**config.mk**
```make
export PLATFORM = ihp-sg13g2
export DESIGN_NAME = axis_governor_ctl
export DESIGN_NICKNAME = d
export VERILOG_FILES = /design/src/rtl/axis_governor_ctl.sv
export SDC_FILE = /design/constraint.sdc
export NUM_CORES = 1
export LEC_CHECK = 0
export ABC_AREA = 1
export BUFFER_PORTS_ARGS = -buffer_cell sg13g2_buf_2
export CAP_MARGIN = 5
export CORE_MARGIN = 20
export CORE_UTILIZATION = 45
export DETAILED_ROUTE_END_ITERATION = 10
export GPL_TIMING_DRIVEN = 0
export PLACE_DENSITY = 0.71
export SETUP_SLACK_MARGIN = 0.15
export SLEW_MARGIN = 30
export SYNTH_ARGS = -nofsm -noshare
export SYNTH_HDL_FRONTEND = slang
export SYNTH_SLANG_ARGS = --single-unit
```
**constraint.sdc**
```tcl
create_clock -name clk -period 2.3 [get_ports clk]
set_input_delay 0.46 -clock clk [delete_from_list [all_inputs] [get_ports clk]]
set_output_delay 0.46 -clock clk [all_outputs]
set_load 0.01 [all_outputs]
```
**src/rtl/axis_governor_ctl.sv**
```systemverilog
// ---------------------------------------------------------------------------
// axis_governor_ctl
//
// Debug controller for one stream governor on the same clock. Host commands
// arrive on a 32-bit AXI Stream port and steer the governor's pause / drop /
// log_en controls. The governor's input handshake is monitored so the block
// can free-run, single-step N flits, or run until a TDEST breakpoint, and
// then re-pause the governor.
//
// Ports
//   clk, rst          : sole clock (rising edge), synchronous active-high reset
//   cmd_TDATA/TVALID  : command word [31:28] opcode, [27:0] argument
//   cmd_TREADY        : command ready, high whenever rst is low
//   mon_TVALID/TREADY : governor input handshake (observed only)
//   mon_TDEST         : governor input TDEST (observed only)
//   pause/drop/log_en : registered governor controls
//   state             : 0 PAUSED, 1 RUN, 2 STEP, 3 RUN_BP
//   flit_count        : monitored handshakes since reset, wraps at 2^32
//   bp_hit            : one-cycle pulse when a breakpoint stops RUN_BP
// ---------------------------------------------------------------------------
module axis_governor_ctl #(
  parameter int DEST_WIDTH = 16  // must not exceed 28 (argument field width)
) (
  input  logic                  clk,
  input  logic                  rst,
  input  logic [31:0]           cmd_TDATA,
  input  logic                  cmd_TVALID,
  output logic                  cmd_TREADY,
  input  logic                  mon_TVALID,
  input  logic                  mon_TREADY,
  input  logic [DEST_WIDTH-1:0] mon_TDEST,
  output logic                  pause,
  output logic                  drop,
  output logic                  log_en,
  output logic [1:0]            state,
  output logic [31:0]           flit_count,
  output logic                  bp_hit
);

  typedef enum logic [1:0] {
    ST_PAUSED = 2'd0,
    ST_RUN    = 2'd1,
    ST_STEP   = 2'd2,
    ST_RUN_BP = 2'd3
  } state_e;

  localparam logic [3:0] OP_PAUSE   = 4'd1;
  localparam logic [3:0] OP_RUN     = 4'd2;
  localparam logic [3:0] OP_STEP    = 4'd3;
  localparam logic [3:0] OP_FLAGS   = 4'd4;
  localparam logic [3:0] OP_BP_VAL  = 4'd5;
  localparam logic [3:0] OP_BP_MASK = 4'd6;
  localparam logic [3:0] OP_RUN_BP  = 4'd7;

  state_e                state_q, state_d;
  logic [27:0]           step_q, step_d;
  logic [31:0]           flit_q, flit_d;
  logic [DEST_WIDTH-1:0] bp_val_q, bp_val_d;
  logic [DEST_WIDTH-1:0] bp_mask_q, bp_mask_d;
  logic                  pause_q, pause_d;
  logic                  drop_q, drop_d;
  logic                  log_q, log_d;
  logic                  hit_q, hit_d;

  logic                  xfer_s;
  logic                  bp_match_s;
  logic [3:0]            op_s;
  logic [27:0]           arg_s;

  // Ready is purely a function of reset; there is no backpressure on commands.
  assign cmd_TREADY = ~rst;

  assign xfer_s     = mon_TVALID & mon_TREADY;
  assign bp_match_s = ((mon_TDEST & bp_mask_q) == (bp_val_q & bp_mask_q));
  assign op_s       = cmd_TDATA[31:28];
  assign arg_s      = cmd_TDATA[27:0];

  // Next-state computation: xfer-driven progress first, then commands override.
  always_comb begin
    state_d   = state_q;
    step_d    = step_q;
    flit_d    = flit_q + {31'd0, xfer_s};
    bp_val_d  = bp_val_q;
    bp_mask_d = bp_mask_q;
    drop_d    = drop_q;
    log_d     = log_q;
    hit_d     = 1'b0;

    // Handshake progress is judged under the current state.
    case (state_q)
      ST_STEP: begin
        if (xfer_s) begin
          // Counter is always >= 1 here, so the decrement cannot underflow.
          step_d = step_q - 28'd1;
          if (step_q == 28'd1) begin
            state_d = ST_PAUSED;
          end else begin
            state_d = ST_STEP;
          end
        end else begin
          state_d = ST_STEP;
        end
      end
      ST_RUN_BP: begin
        // The matching flit itself passes; the stop takes effect after it.
        if (xfer_s && bp_match_s) begin
          state_d = ST_PAUSED;
          hit_d   = 1'b1;
        end else begin
          state_d = ST_RUN_BP;
        end
      end
      ST_RUN:    state_d = ST_RUN;
      ST_PAUSED: state_d = ST_PAUSED;
      default:   state_d = ST_PAUSED;
    endcase

    // An accepted command takes priority over the xfer-driven next state.
    if (cmd_TVALID) begin
      case (op_s)
        OP_PAUSE:  state_d = ST_PAUSED;
        OP_RUN:    state_d = ST_RUN;
        OP_STEP: begin
          step_d = arg_s;
          if (arg_s == 28'd0) begin
            state_d = ST_PAUSED;
          end else begin
            state_d = ST_STEP;
          end
        end
        OP_FLAGS: begin
          drop_d = arg_s[0];
          log_d  = arg_s[1];
        end
        OP_BP_VAL:  bp_val_d  = cmd_TDATA[DEST_WIDTH-1:0];
        OP_BP_MASK: bp_mask_d = cmd_TDATA[DEST_WIDTH-1:0];
        OP_RUN_BP:  state_d   = ST_RUN_BP;
        default:    state_d   = state_d;  // NOP and reserved opcodes
      endcase
    end else begin
      state_d = state_d;
    end

    // Pausing from the next state keeps the stop latency to one cycle.
    pause_d = (state_d == ST_PAUSED);
  end

  // Control state and registered governor outputs.
  always_ff @(posedge clk) begin
    if (rst) begin
      state_q   <= ST_PAUSED;
      step_q    <= 28'd0;
      flit_q    <= 32'd0;
      bp_val_q  <= '0;
      bp_mask_q <= '0;
      pause_q   <= 1'b1;
      drop_q    <= 1'b0;
      log_q     <= 1'b0;
      hit_q     <= 1'b0;
    end else begin
      state_q   <= state_d;
      step_q    <= step_d;
      flit_q    <= flit_d;
      bp_val_q  <= bp_val_d;
      bp_mask_q <= bp_mask_d;
      pause_q   <= pause_d;
      drop_q    <= drop_d;
      log_q     <= log_d;
      hit_q     <= hit_d;
    end
  end

  assign pause      = pause_q;
  assign drop       = drop_q;
  assign log_en     = log_q;
  assign state      = state_q;
  assign flit_count = flit_q;
  assign bp_hit     = hit_q;

endmodule
```
==> results of run 1 <==
## worst max-delay path, stage by stage
cell     delay (ps)
buf_2            60
nand3_1         140
nor3_2          170
nand4_1         180
nor3_2          160
nand4_1         170
nor3_2          160
nand4_1         150
buf_4           110
nor3_2          170
nand2_2         120
nor2_2           90
nand3_1          80
nor2b_2         100
## worst paths after layout
path	start	end	slack (ps)	cells past startpoint
setup / recovery	mon_TVALID	flit_count[31]	150	14
hold / removal	drop	drop	290	2
setup reg to reg	flit_count[0]	flit_count[31]	180	13
hold reg to reg	drop	drop	290	2
## layout make-up
cell class / instances / area [µm²] / area share, %
buffer: 26 / 203 / 1.70
clock inverter: 14 / 76.2 / 0.638
tie: 98 / 711 / 5.96
clock buffer: 17 / 749 / 6.27
multi-input combinational: 407 / 3770 / 31.6
timing repair buffer: 131 / 1130 / 9.47
inverter: 91 / 495 / 4.15
sequential: 98 / 4800 / 40.2
## cell usage in the layout (no fill, tap or decap), drive strengths merged, types with 11 or more instances in the layout
cell | Yosys | routed
buf | 26 | 174
dfrbpq | 98 | 98
nor2 | 71 | 71
a21oi | 79 | 79
nor3 | 41 | 41
inv | 91 | 105
o21ai | 75 | 75
nor4 | 11 | 11
nand2 | 41 | 41
nand3 | 26 | 26
nand2b | 14 | 14
nand4 | 14 | 14
tiehi | 1 | 98
## what timing repair did
item	4_1_cts	5_1_grt
setup buffers	3	17
setup endpoints to repair	8	14
pin swaps	3	15
resized for setup	2	11
hold buffers	0	0
## layer usage
layer	GRT usage, %	routed length [µm]	up-vias	share of wire (%)
Metal1	-	-	2574	-
Metal2	21.7	11100	2170	54
Metal3	12.3	8610	122	42
Metal4	0.282	891	0	4.3
Metal5	0	0	-	0
## state kept, by name, indices dropped and copies added (netlist names)
| signal | count |
|---|---|
| pause | 1 |
| drop | 1 |
| bp_mask_q | 16 |
| log_en | 1 |
| bp_hit | 1 |
| step_q | 28 |
| bp_val_q | 16 |
| flit_count | 32 |
| state | 2 |
## kinds of logic after synthesis
group                     Yosys count
other                               1
DFF                                98
xor gates and xnor gates           12
buffers and inverters             117
and+or+nand+nor                   236
AOI/OAI and AO/OA                 159
## per-stage QoR
step	cell area, µm²	hold WS, ps	total power [W]	std cells
2_1_floorplan	9930	266	0.00248	720
3_3_place_gp	10700	277	0.00256	810
3_5_place_dp	10900	285	0.00257	831
4_1_cts	11800	293	0.00417	865
5_1_grt	11900	304	0.00426	882
6_report	11900	288	0.00414	882
## power groups by stage
stage	clock network (W)	logic [W]	registers, W
2_1_floorplan	0	0.000102	0.00238
3_3_place_gp	0	0.000180	0.00238
3_5_place_dp	0	0.000190	0.00238
4_1_cts	0.00162	0.000192	0.00236
5_1_grt	0.00168	0.000224	0.00236
6_report	0.00158	0.000199	0.00236
==> reports/summary.txt, run 1 <==
Net Sw Power: 0.000667 W
Status: finished, violations left
Post-synthesis xor/xnor area fraction: 1.89%
Sink Count: 98
Initial antenna violation count: 0
RSZ-0062 raised after global routing: true
Tightest Pin Transition: 325 ps
Yosys warning total: 1
Critical Path Sink Type: flip-flop
Die Wd: 183 µm
Vias: 4866
# IOs: 92
Fmax: 465 MHz
Diode count: 0
Max-fanout violation count: 1
Wirelength per Cell: 23.3 µm
HP Class: reg -> reg
Period utilisation layout: 93.5%
Req. time, crit path: 2480 ps
Part of the power in registers: 57.0%
Die ar.: 33600 µm²
Final count of hold timing violations: 0
Layout area overhead: 29.4%
Net Sw Frac: 16.1%
Layout Skew: 5.15 ps
Crit-path max FO: 5
CTS buffer count: 17
Synthesized instance count: 623
Tap cells: 0
Gr ovfl total: 0
Core Area: 20000 µm²
TritonCTS clock tree: built
Post-synthesis compound-gate area fraction: 15.8%
Clk pwr share: 38.2%
Synth top cells by count: dfrbpq_1, inv_1, a21oi_1
Synth area leaders: dfrbpq_1, a21oi_1, o21ai_1, inv_1, nor2_1
VDD IR max: 9080 µV
Vias in the first global route: 4850
Count leader, synth: dfrbpq_1
Clock slew at reported path FFs: 30 ps
CTS H-tree lvls: 4
Failing checks: fanout limit
Starting Density: 46.1%
Setup violations, final: 0
Routed vias/inst: 5.52
Layout Nets: 923
Routability cong.: 0.536
Max_cap viols: 0
Worst slack at placement: -284 ps
Largest net degree at the start of global routing: 17
First-pass GRT wire length: 31600 µm
Share of layout cells above drive strength 1: 15.4%
Post-synthesis register bit count: 98
Largest family of logic cells by synthesized area: simple AND/OR/NAND/NOR gates
Die Ht: 183 µm
Antenna-violating nets left: 0
Top-area cell type share of the netlist area: 52.0%
Simple-gate share of the synthesized area: 22.6%
Library cells used by synthesis: 30
Relative slew margins: 87.0%
Setup_tns: 0 ps
P_leak: 562 nW
Number of cell rows: 37
Mapped Avg Cell Area: 14.8 µm²
CTS max path bufs: 2
IO Port Bufs: 90
Setup CP Type: in -> reg
DRC: 0
Crit start category: primary input
Proportion of synthesized area in mux cells: 0%
Internal power: 0.00348 W
Min Tclk post-route: 2150 ps
Routed wire length: 20600 µm
TritonRoute pass-1 iters: 4
Final Max Slew Viols: 0
Clk Latency, worst-skew pair: 300 ps
GR Util All Layers: 8.28%
Cell Pwr Density: 347 nW/µm²
Comb pwr share: 4.8%
Final Core Density: 59.7%
Synth area leader: dfrbpq_1
Fillcell total: 1111
Post-DP HPWL: 16200 µm
Top FF cell, synth: dfrbpq_1
Mapped cell area: 9230 µm²
DRT iter0 DRCs: 313
Crit path arrival time: 2330 ps
Sequential area share after synthesis: 52.0%
Clock root cell: buf_8
Final setup margin: 150 ps
(Power assumes the default switching activity.)
==> inputs of run 2 (changes only) <==
Settings changed: SETUP_SLACK_MARGIN 0.15 to 0.3, SLEW_MARGIN 30 to 20.
==> reports/summary.txt, run 2 (synthesis results as in run 1) <==
Largest net degree at the start of global routing: 17 (unchanged)
Layout area overhead: 41.9%
Crit start category: primary input
Commonest non-fill, non-tap cell in the layout: buf_1
Sink Count: 98 (unchanged)
DRC: 0 (unchanged)
Largest register FFs: 32 (unchanged)
Die Ht: 183 µm (unchanged)
Status: finished, violations left
Most frequent cells in the layout: buf_1, buf_2, tiehi
IO Port Bufs: 90 (unchanged)
Fmax: 424 MHz (-8.8%)
Gr ovfl total: 0 (unchanged)
Setup CP Type: in -> reg
Multi-input combinational cell area: 3990 µm² (+5.7%)
TritonCTS clock tree: built
Tightest Pin Transition: 284 ps (-41.2 ps)
Crit path arrival time: 2520 ps (+190 ps)
Tap cells: 0 (unchanged)
Routability cong.: 0.547 (+1.9%)
Hold Slack: 292 ps (+3.63 ps)
Final setup margin: -55.7 ps (-206 ps)
Final count of hold timing violations: 0 (unchanged)
CTS max path bufs: 2 (unchanged)
RSZ-0062 raised after global routing: true
HP Class: reg -> reg
Starting Density: 46.1% (unchanged)
Min Tclk post-route: 2360 ps (+206 ps)
Relative slew margins: 88.7% (+1.6 points)
Final Max Slew Viols: 0 (unchanged)
Finished Layout Cells: 989 (+12%)
Clock slew at reported path FFs: 30 ps (about the same)
Register area: 4800 µm² (about the same)
First-pass GRT wire length: 34100 µm (+8.0%)
Placed cell count: 831 (unchanged)
Initial antenna violation count: 0 (unchanged)
Failing checks: fanout limit, setup timing
Post-DP HPWL: 16400 µm (+1.1%)
Number of cell rows: 37 (unchanged)
Crit-path max FO: 2 (-3)
# IOs: 92 (unchanged)
CTS buffer count: 17 (unchanged)
Core Area: 20000 µm² (unchanged)
TritonRoute pass-1 iters: 4 (unchanged)
Routed wire length: 23600 µm (+14%)
Diode count: 0 (unchanged)
Req. time, crit path: 2460 ps (-20 ps)
GR Util All Layers: 8.91% (+0.64 points)
Vias: 5575 (+15%)
Period utilisation layout: 102% (+9.0 points)
Fillcell total: 1004 (-9.6%)
Clock root cell: buf_8
Clk Latency, worst-skew pair: 300 ps (about the same)
Max-fanout violation count: 1 (unchanged)
Critical Path Sink Type: flip-flop
Layout Skew: 8.51 ps (+3.36 ps)
Cell Pwr Density: 318 nW/µm² (-8.2%)
Wirelength per Cell: 23.8 µm (+2.0%)
VDD IR max: 3660 µV (-60%)
Routed vias/inst: 5.64 (+2.2%)
DRT iter0 DRCs: 312 (-0.32%)
Share of layout cells above drive strength 1: 21.7% (+6.3 points)
CTS H-tree lvls: 4 (unchanged)
Layout Nets: 1030 (+12%)
Die Wd: 183 µm (unchanged)
Die ar.: 33600 µm² (unchanged)
Vias in the first global route: 5301 (+9.3%)
Antenna-violating nets left: 0 (unchanged)
Max_cap viols: 0 (unchanged)
Setup violations, final: 3 (+3)
P_leak: 513 nW (-8.8%)
## run 2: cell types whose count changed in the layout (fill, tap and decap cells not counted), sizes merged
cell  before  now
buf      174  281
## run 2: cell type report
type / instances / area share [%]
Tie cell: 98 / 5.43
Sequential cell: 98 / 36.7
Clock buffer: 17 / 5.72
Multi-Input combinational cell: 407 / 30.5
Clock inverter: 14 / 0.582
Inverter: 91 / 3.96
Buffer: 26 / 1.55
Timing Repair Buffer: 238 / 15.6
## run 2: final timing paths
path            startpoint       endpoint  slack, ps  depth (start not counted)
max reg2reg  flit_count[0]  flit_count[5]        -30                         27
min           bp_mask_q[2]   bp_mask_q[2]        290                          2
max             mon_TREADY  flit_count[5]        -60                         28
min reg2reg   bp_mask_q[2]   bp_mask_q[2]        290                          2
## run 2: metrics by stage
| step | setup TNS (ps) | power (W) | utilization, % | setup WS [ps] | cell area [µm²] |
|---|---|---|---|---|---|
| final | -84.2 | 0.00417 | 65.4 | -55.7 | 13100 |
| after global routing | -706 | 0.00428 | 65.4 | -218 | 13100 |
| after CTS | 0 | 0.00417 | 62.6 | 275 | 12500 |
| after detailed placement | -1600 | 0.00257 | 54.5 | -257 | 10900 |
| after global placement | -1060 | 0.00256 | 53.8 | -196 | 10800 |
| after floorplan | 0 | 0.00248 | - | 169 | 9940 |
## run 2: critical path, cell delays in order
cell and delay (ps):
buf_16 50, nand3_1 150, nor3_2 150, buf_1 110, buf_1 60, buf_1 60
buf_1 80, buf_1 80, buf_1 80, buf_1 70, buf_1 70, buf_1 60
buf_1 70, buf_1 70, buf_1 70, buf_1 70, buf_1 70, buf_1 70
buf_1 70, buf_1 70, buf_1 70, buf_2 90, nand2_2 60, inv_2 40
nand2_2 60, inv_2 60, nor2_2 40, nor3_2 80
## run 2: per-layer routing
metal | wire [µm] | up-vias | global-route usage (%)
Metal4 | 2120 | 0 | 0.793
Metal5 | 0 | - | 0
Metal3 | 9340 | 283 | 13.1
Metal2 | 12100 | 2517 | 23.1
Metal1 | - | 2775 | -
## run 2: report_power, final
group	switching (W)	internal [W]	total (W)
sequential	0.0000147	0.00235	0.00236
combinational	0.000138	0.0000854	0.000224
clock	0.000526	0.00106	0.00158
## run 2: timing repair
item | in CTS | in global routing
setup buffers | 99 | 28
hold buffers | 0 | 0
endpoints found under the setup margin | 13 | 36
gates cloned | 0 | 0
gates resized for setup | 8 | 89
pin swaps | 12 | 35
==> inputs of run 3 (changes only) <==
--- a/config.mk
+++ b/config.mk
@@ -13,2 +13,3 @@
 export DETAILED_ROUTE_END_ITERATION = 10
+export GPL_ROUTABILITY_DRIVEN = 0
 export GPL_TIMING_DRIVEN = 0
==> constraint.sdc (replaced) <==
create_clock -name clk -period 2.3 [get_ports clk]
set_input_delay 0.345 -clock clk [delete_from_list [all_inputs] [get_ports clk]]
set_output_delay 0.345 -clock clk [all_outputs]
set_load 0.01 [all_outputs]
==> reports/summary.txt, run 3 (synthesis results as in run 1) <==
Max-fanout violation count: 1 (unchanged)
Worst path slowest cell: dfrbpq_2
Crit-path max FO: 2 (unchanged)
Fillcell total: 1088 (+8.4%)
GRT busiest layer: Metal2
Starting Density: 46.1% (unchanged)
Post-DP HPWL: 16400 µm (-0.43%)
Largest register FFs: 32 (unchanged)
Setup CP Type: reg -> reg
CTS buffer count: 17 (unchanged)
VDD IR max: 4570 µV (+25%)
Die ar.: 33600 µm² (unchanged)
Stages on worst setup path: 27 (-3.6%)
Period utilisation layout: 89.8% (-13 points)
DRC: 0 (unchanged)
Max_cap viols: 0 (unchanged)
Tightest Pin Transition: 320 ps (+35.5 ps)
Routed vias/inst: 5.46 (-3.2%)
Layout area overhead: 32.9%
Tap cells: 0 (unchanged)
Most frequent cells in the layout: inv_1, buf_1, tiehi
Vias in the first global route: 4998 (-5.7%)
Clock slew at reported path FFs: 30 ps (about the same)
Relative slew margins: 87.3% (-1.4 points)
Wirelength per Cell: 23.3 µm (-2.3%)
Diode count: 0 (unchanged)
Clk Latency, worst-skew pair: 300 ps (about the same)
Comb pwr share: 4.9% (-0.5 points)
IO Port Bufs: 90 (unchanged)
RSZ-0062 raised after global routing: true
Register area: 4800 µm² (about the same)
Min Tclk post-route: 2070 ps (-290 ps)
Internal power: 0.00348 W (-0.31%)
Routed wire length: 21400 µm (-9.0%)
Crit path arrival time: 2230 ps (-290 ps)
Vias: 5028 (-9.8%)
DRT iter0 DRCs: 268 (-14%)
Path depth of the worst reg2reg path: 27 (unchanged)
P_leak: 548 nW (+6.8%)
Core Area: 20000 µm² (unchanged)
Share of layout cells above drive strength 1: 16.3% (-5.5 points)
Layout Skew: 12.9 ps (+4.40 ps)
Initial antenna violation count: 0 (unchanged)
Metal4 Usage GRT: 0.430% (-0.36 points)
Sink Count: 98 (unchanged)
Status: finished, violations left
Number of cell rows: 37 (unchanged)
Critical path's largest stage delay: 190 ps (+40 ps)
Net Sw Frac: 16.3% (about the same)
Grt Metal3 use: 12.5% (-0.59 points)
Die Ht: 183 µm (unchanged)
Delay-heaviest family, CP: buffers and inverters
Antenna-violating nets left: 0 (unchanged)
Cell Pwr Density: 339 nW/µm² (+6.5%)
TritonCTS clock tree: built
Largest net degree at the start of global routing: 17 (unchanged)
Final Max Slew Viols: 0 (unchanged)
CP bufs+invs: 23 (+4.5%)
TritonRoute pass-1 iters: 5 (+1)
Layout Nets: 962 (-6.6%)
Critical Path Most Common Cell: buf_1
HP Class: in -> reg
Hold-fix buffers at CTS: 0 (unchanged)
Commonest non-fill, non-tap cell in the layout: inv_1
First-pass GRT wire length: 32500 µm (-4.7%)
Failing checks: fanout limit
Routing usage on Metal2: 22.3% (-0.79 points)
Critical Path Sink Type: flip-flop
Clk pwr share: 38.3% (+0.3 points)
Clock root cell: buf_8
Die Wd: 183 µm (unchanged)
Part of the power in registers: 56.8% (+0.2 points)
Setup_tns: 0 ps (+84.2 ps)
GR Util All Layers: 8.50% (-0.42 points)
Final count of hold timing violations: 0 (unchanged)
Power, Total: 0.00416 W (-0.32%)
Multi-input combinational cell area: 3820 µm² (-4.3%)
CTS max path bufs: 2 (unchanged)
Hold Path Depth: 3 (+1)
Req. time, crit path: 2470 ps (about the same)
# IOs: 92 (unchanged)
Fmax: 484 MHz (+14%)
Setup violations, final: 0 (-3)
Hold Slack: 239 ps (-52.9 ps)
Net Sw Power: 0.000676 W (-0.38%)
Gr ovfl total: 0 (unchanged)
CTS H-tree lvls: 4 (unchanged)
Crit start category: flip-flop
==> run 3: timing repair <==
action	in CTS	in global routing
setup buffers	46	13
setup endpoints to repair	17	25
pin swaps	9	11
resized for setup	5	20
==> run 3: final cells by class <==
cell class | count | share of cell area, %
clock inverter | 14 | 0.622
clock buffer | 17 | 6.11
inverter | 91 | 4.07
multi-input combinational | 407 | 31.1
buffer | 26 | 1.66
tie | 98 | 5.80
sequential | 98 | 39.2
timing repair buffer | 170 | 11.4
==> run 3: power by group through the flow <==
stage               Combinational [W]  Sequential (W)  Clock (W)
floorplan                    0.000102         0.00238          0
global placement             0.000180         0.00238          0
detailed placement           0.000189         0.00238          0
CTS                          0.000196         0.00236    0.00162
global route                 0.000229         0.00236    0.00168
finish                       0.000205         0.00236    0.00159
==> run 3: final timing paths <==
check,startpoint,end,slack [ps]
hold reg to reg,bp_mask_q[12],bp_mask_q[12],290
setup reg to reg,flit_count[0],flit_count[2],230
hold / removal,cmd_TDATA[16],step_q[16],240
setup / recovery,flit_count[0],flit_count[2],230
==> run 3: stage by stage <==
| stage | cells | cell area, µm² | utilization, % | setup WS (ps) |
|---|---|---|---|---|
| 6_report | 921 | 12300 | 61.3 | 234 |
| 5_1_grt | 921 | 12300 | 61.3 | 81.3 |
| 4_1_cts | 908 | 12100 | 60.4 | 297 |
| 3_5_place_dp | 831 | 10900 | 54.5 | -221 |
| 3_3_place_gp | 810 | 10700 | 53.7 | -73.5 |
| 2_1_floorplan | 720 | 9930 | - | 284 |
==> run 3: worst register-to-register path: stages (launching register included) <==
cell and delay, ps:
dfrbpq_2 190, nand3_1 90, buf_1 90, buf_1 60
buf_1 60, buf_1 70, buf_1 70, buf_1 60
buf_1 60, buf_1 60, buf_1 60, buf_1 60
buf_1 70, buf_1 70, buf_1 70, buf_1 60
buf_1 60, buf_1 60, buf_1 60, buf_1 60
buf_1 60, buf_1 60, buf_1 60, buf_1 60
buf_2 80, nor2_2 60, nor2_1 40, nor3_2 60
==> run 3: metal layers <==
layer / wire length, µm / part of all wire (%)
Metal3: 8820 / 41
Metal2: 11300 / 53
Metal4: 1210 / 5.6
Metal5: 62 / 0.29
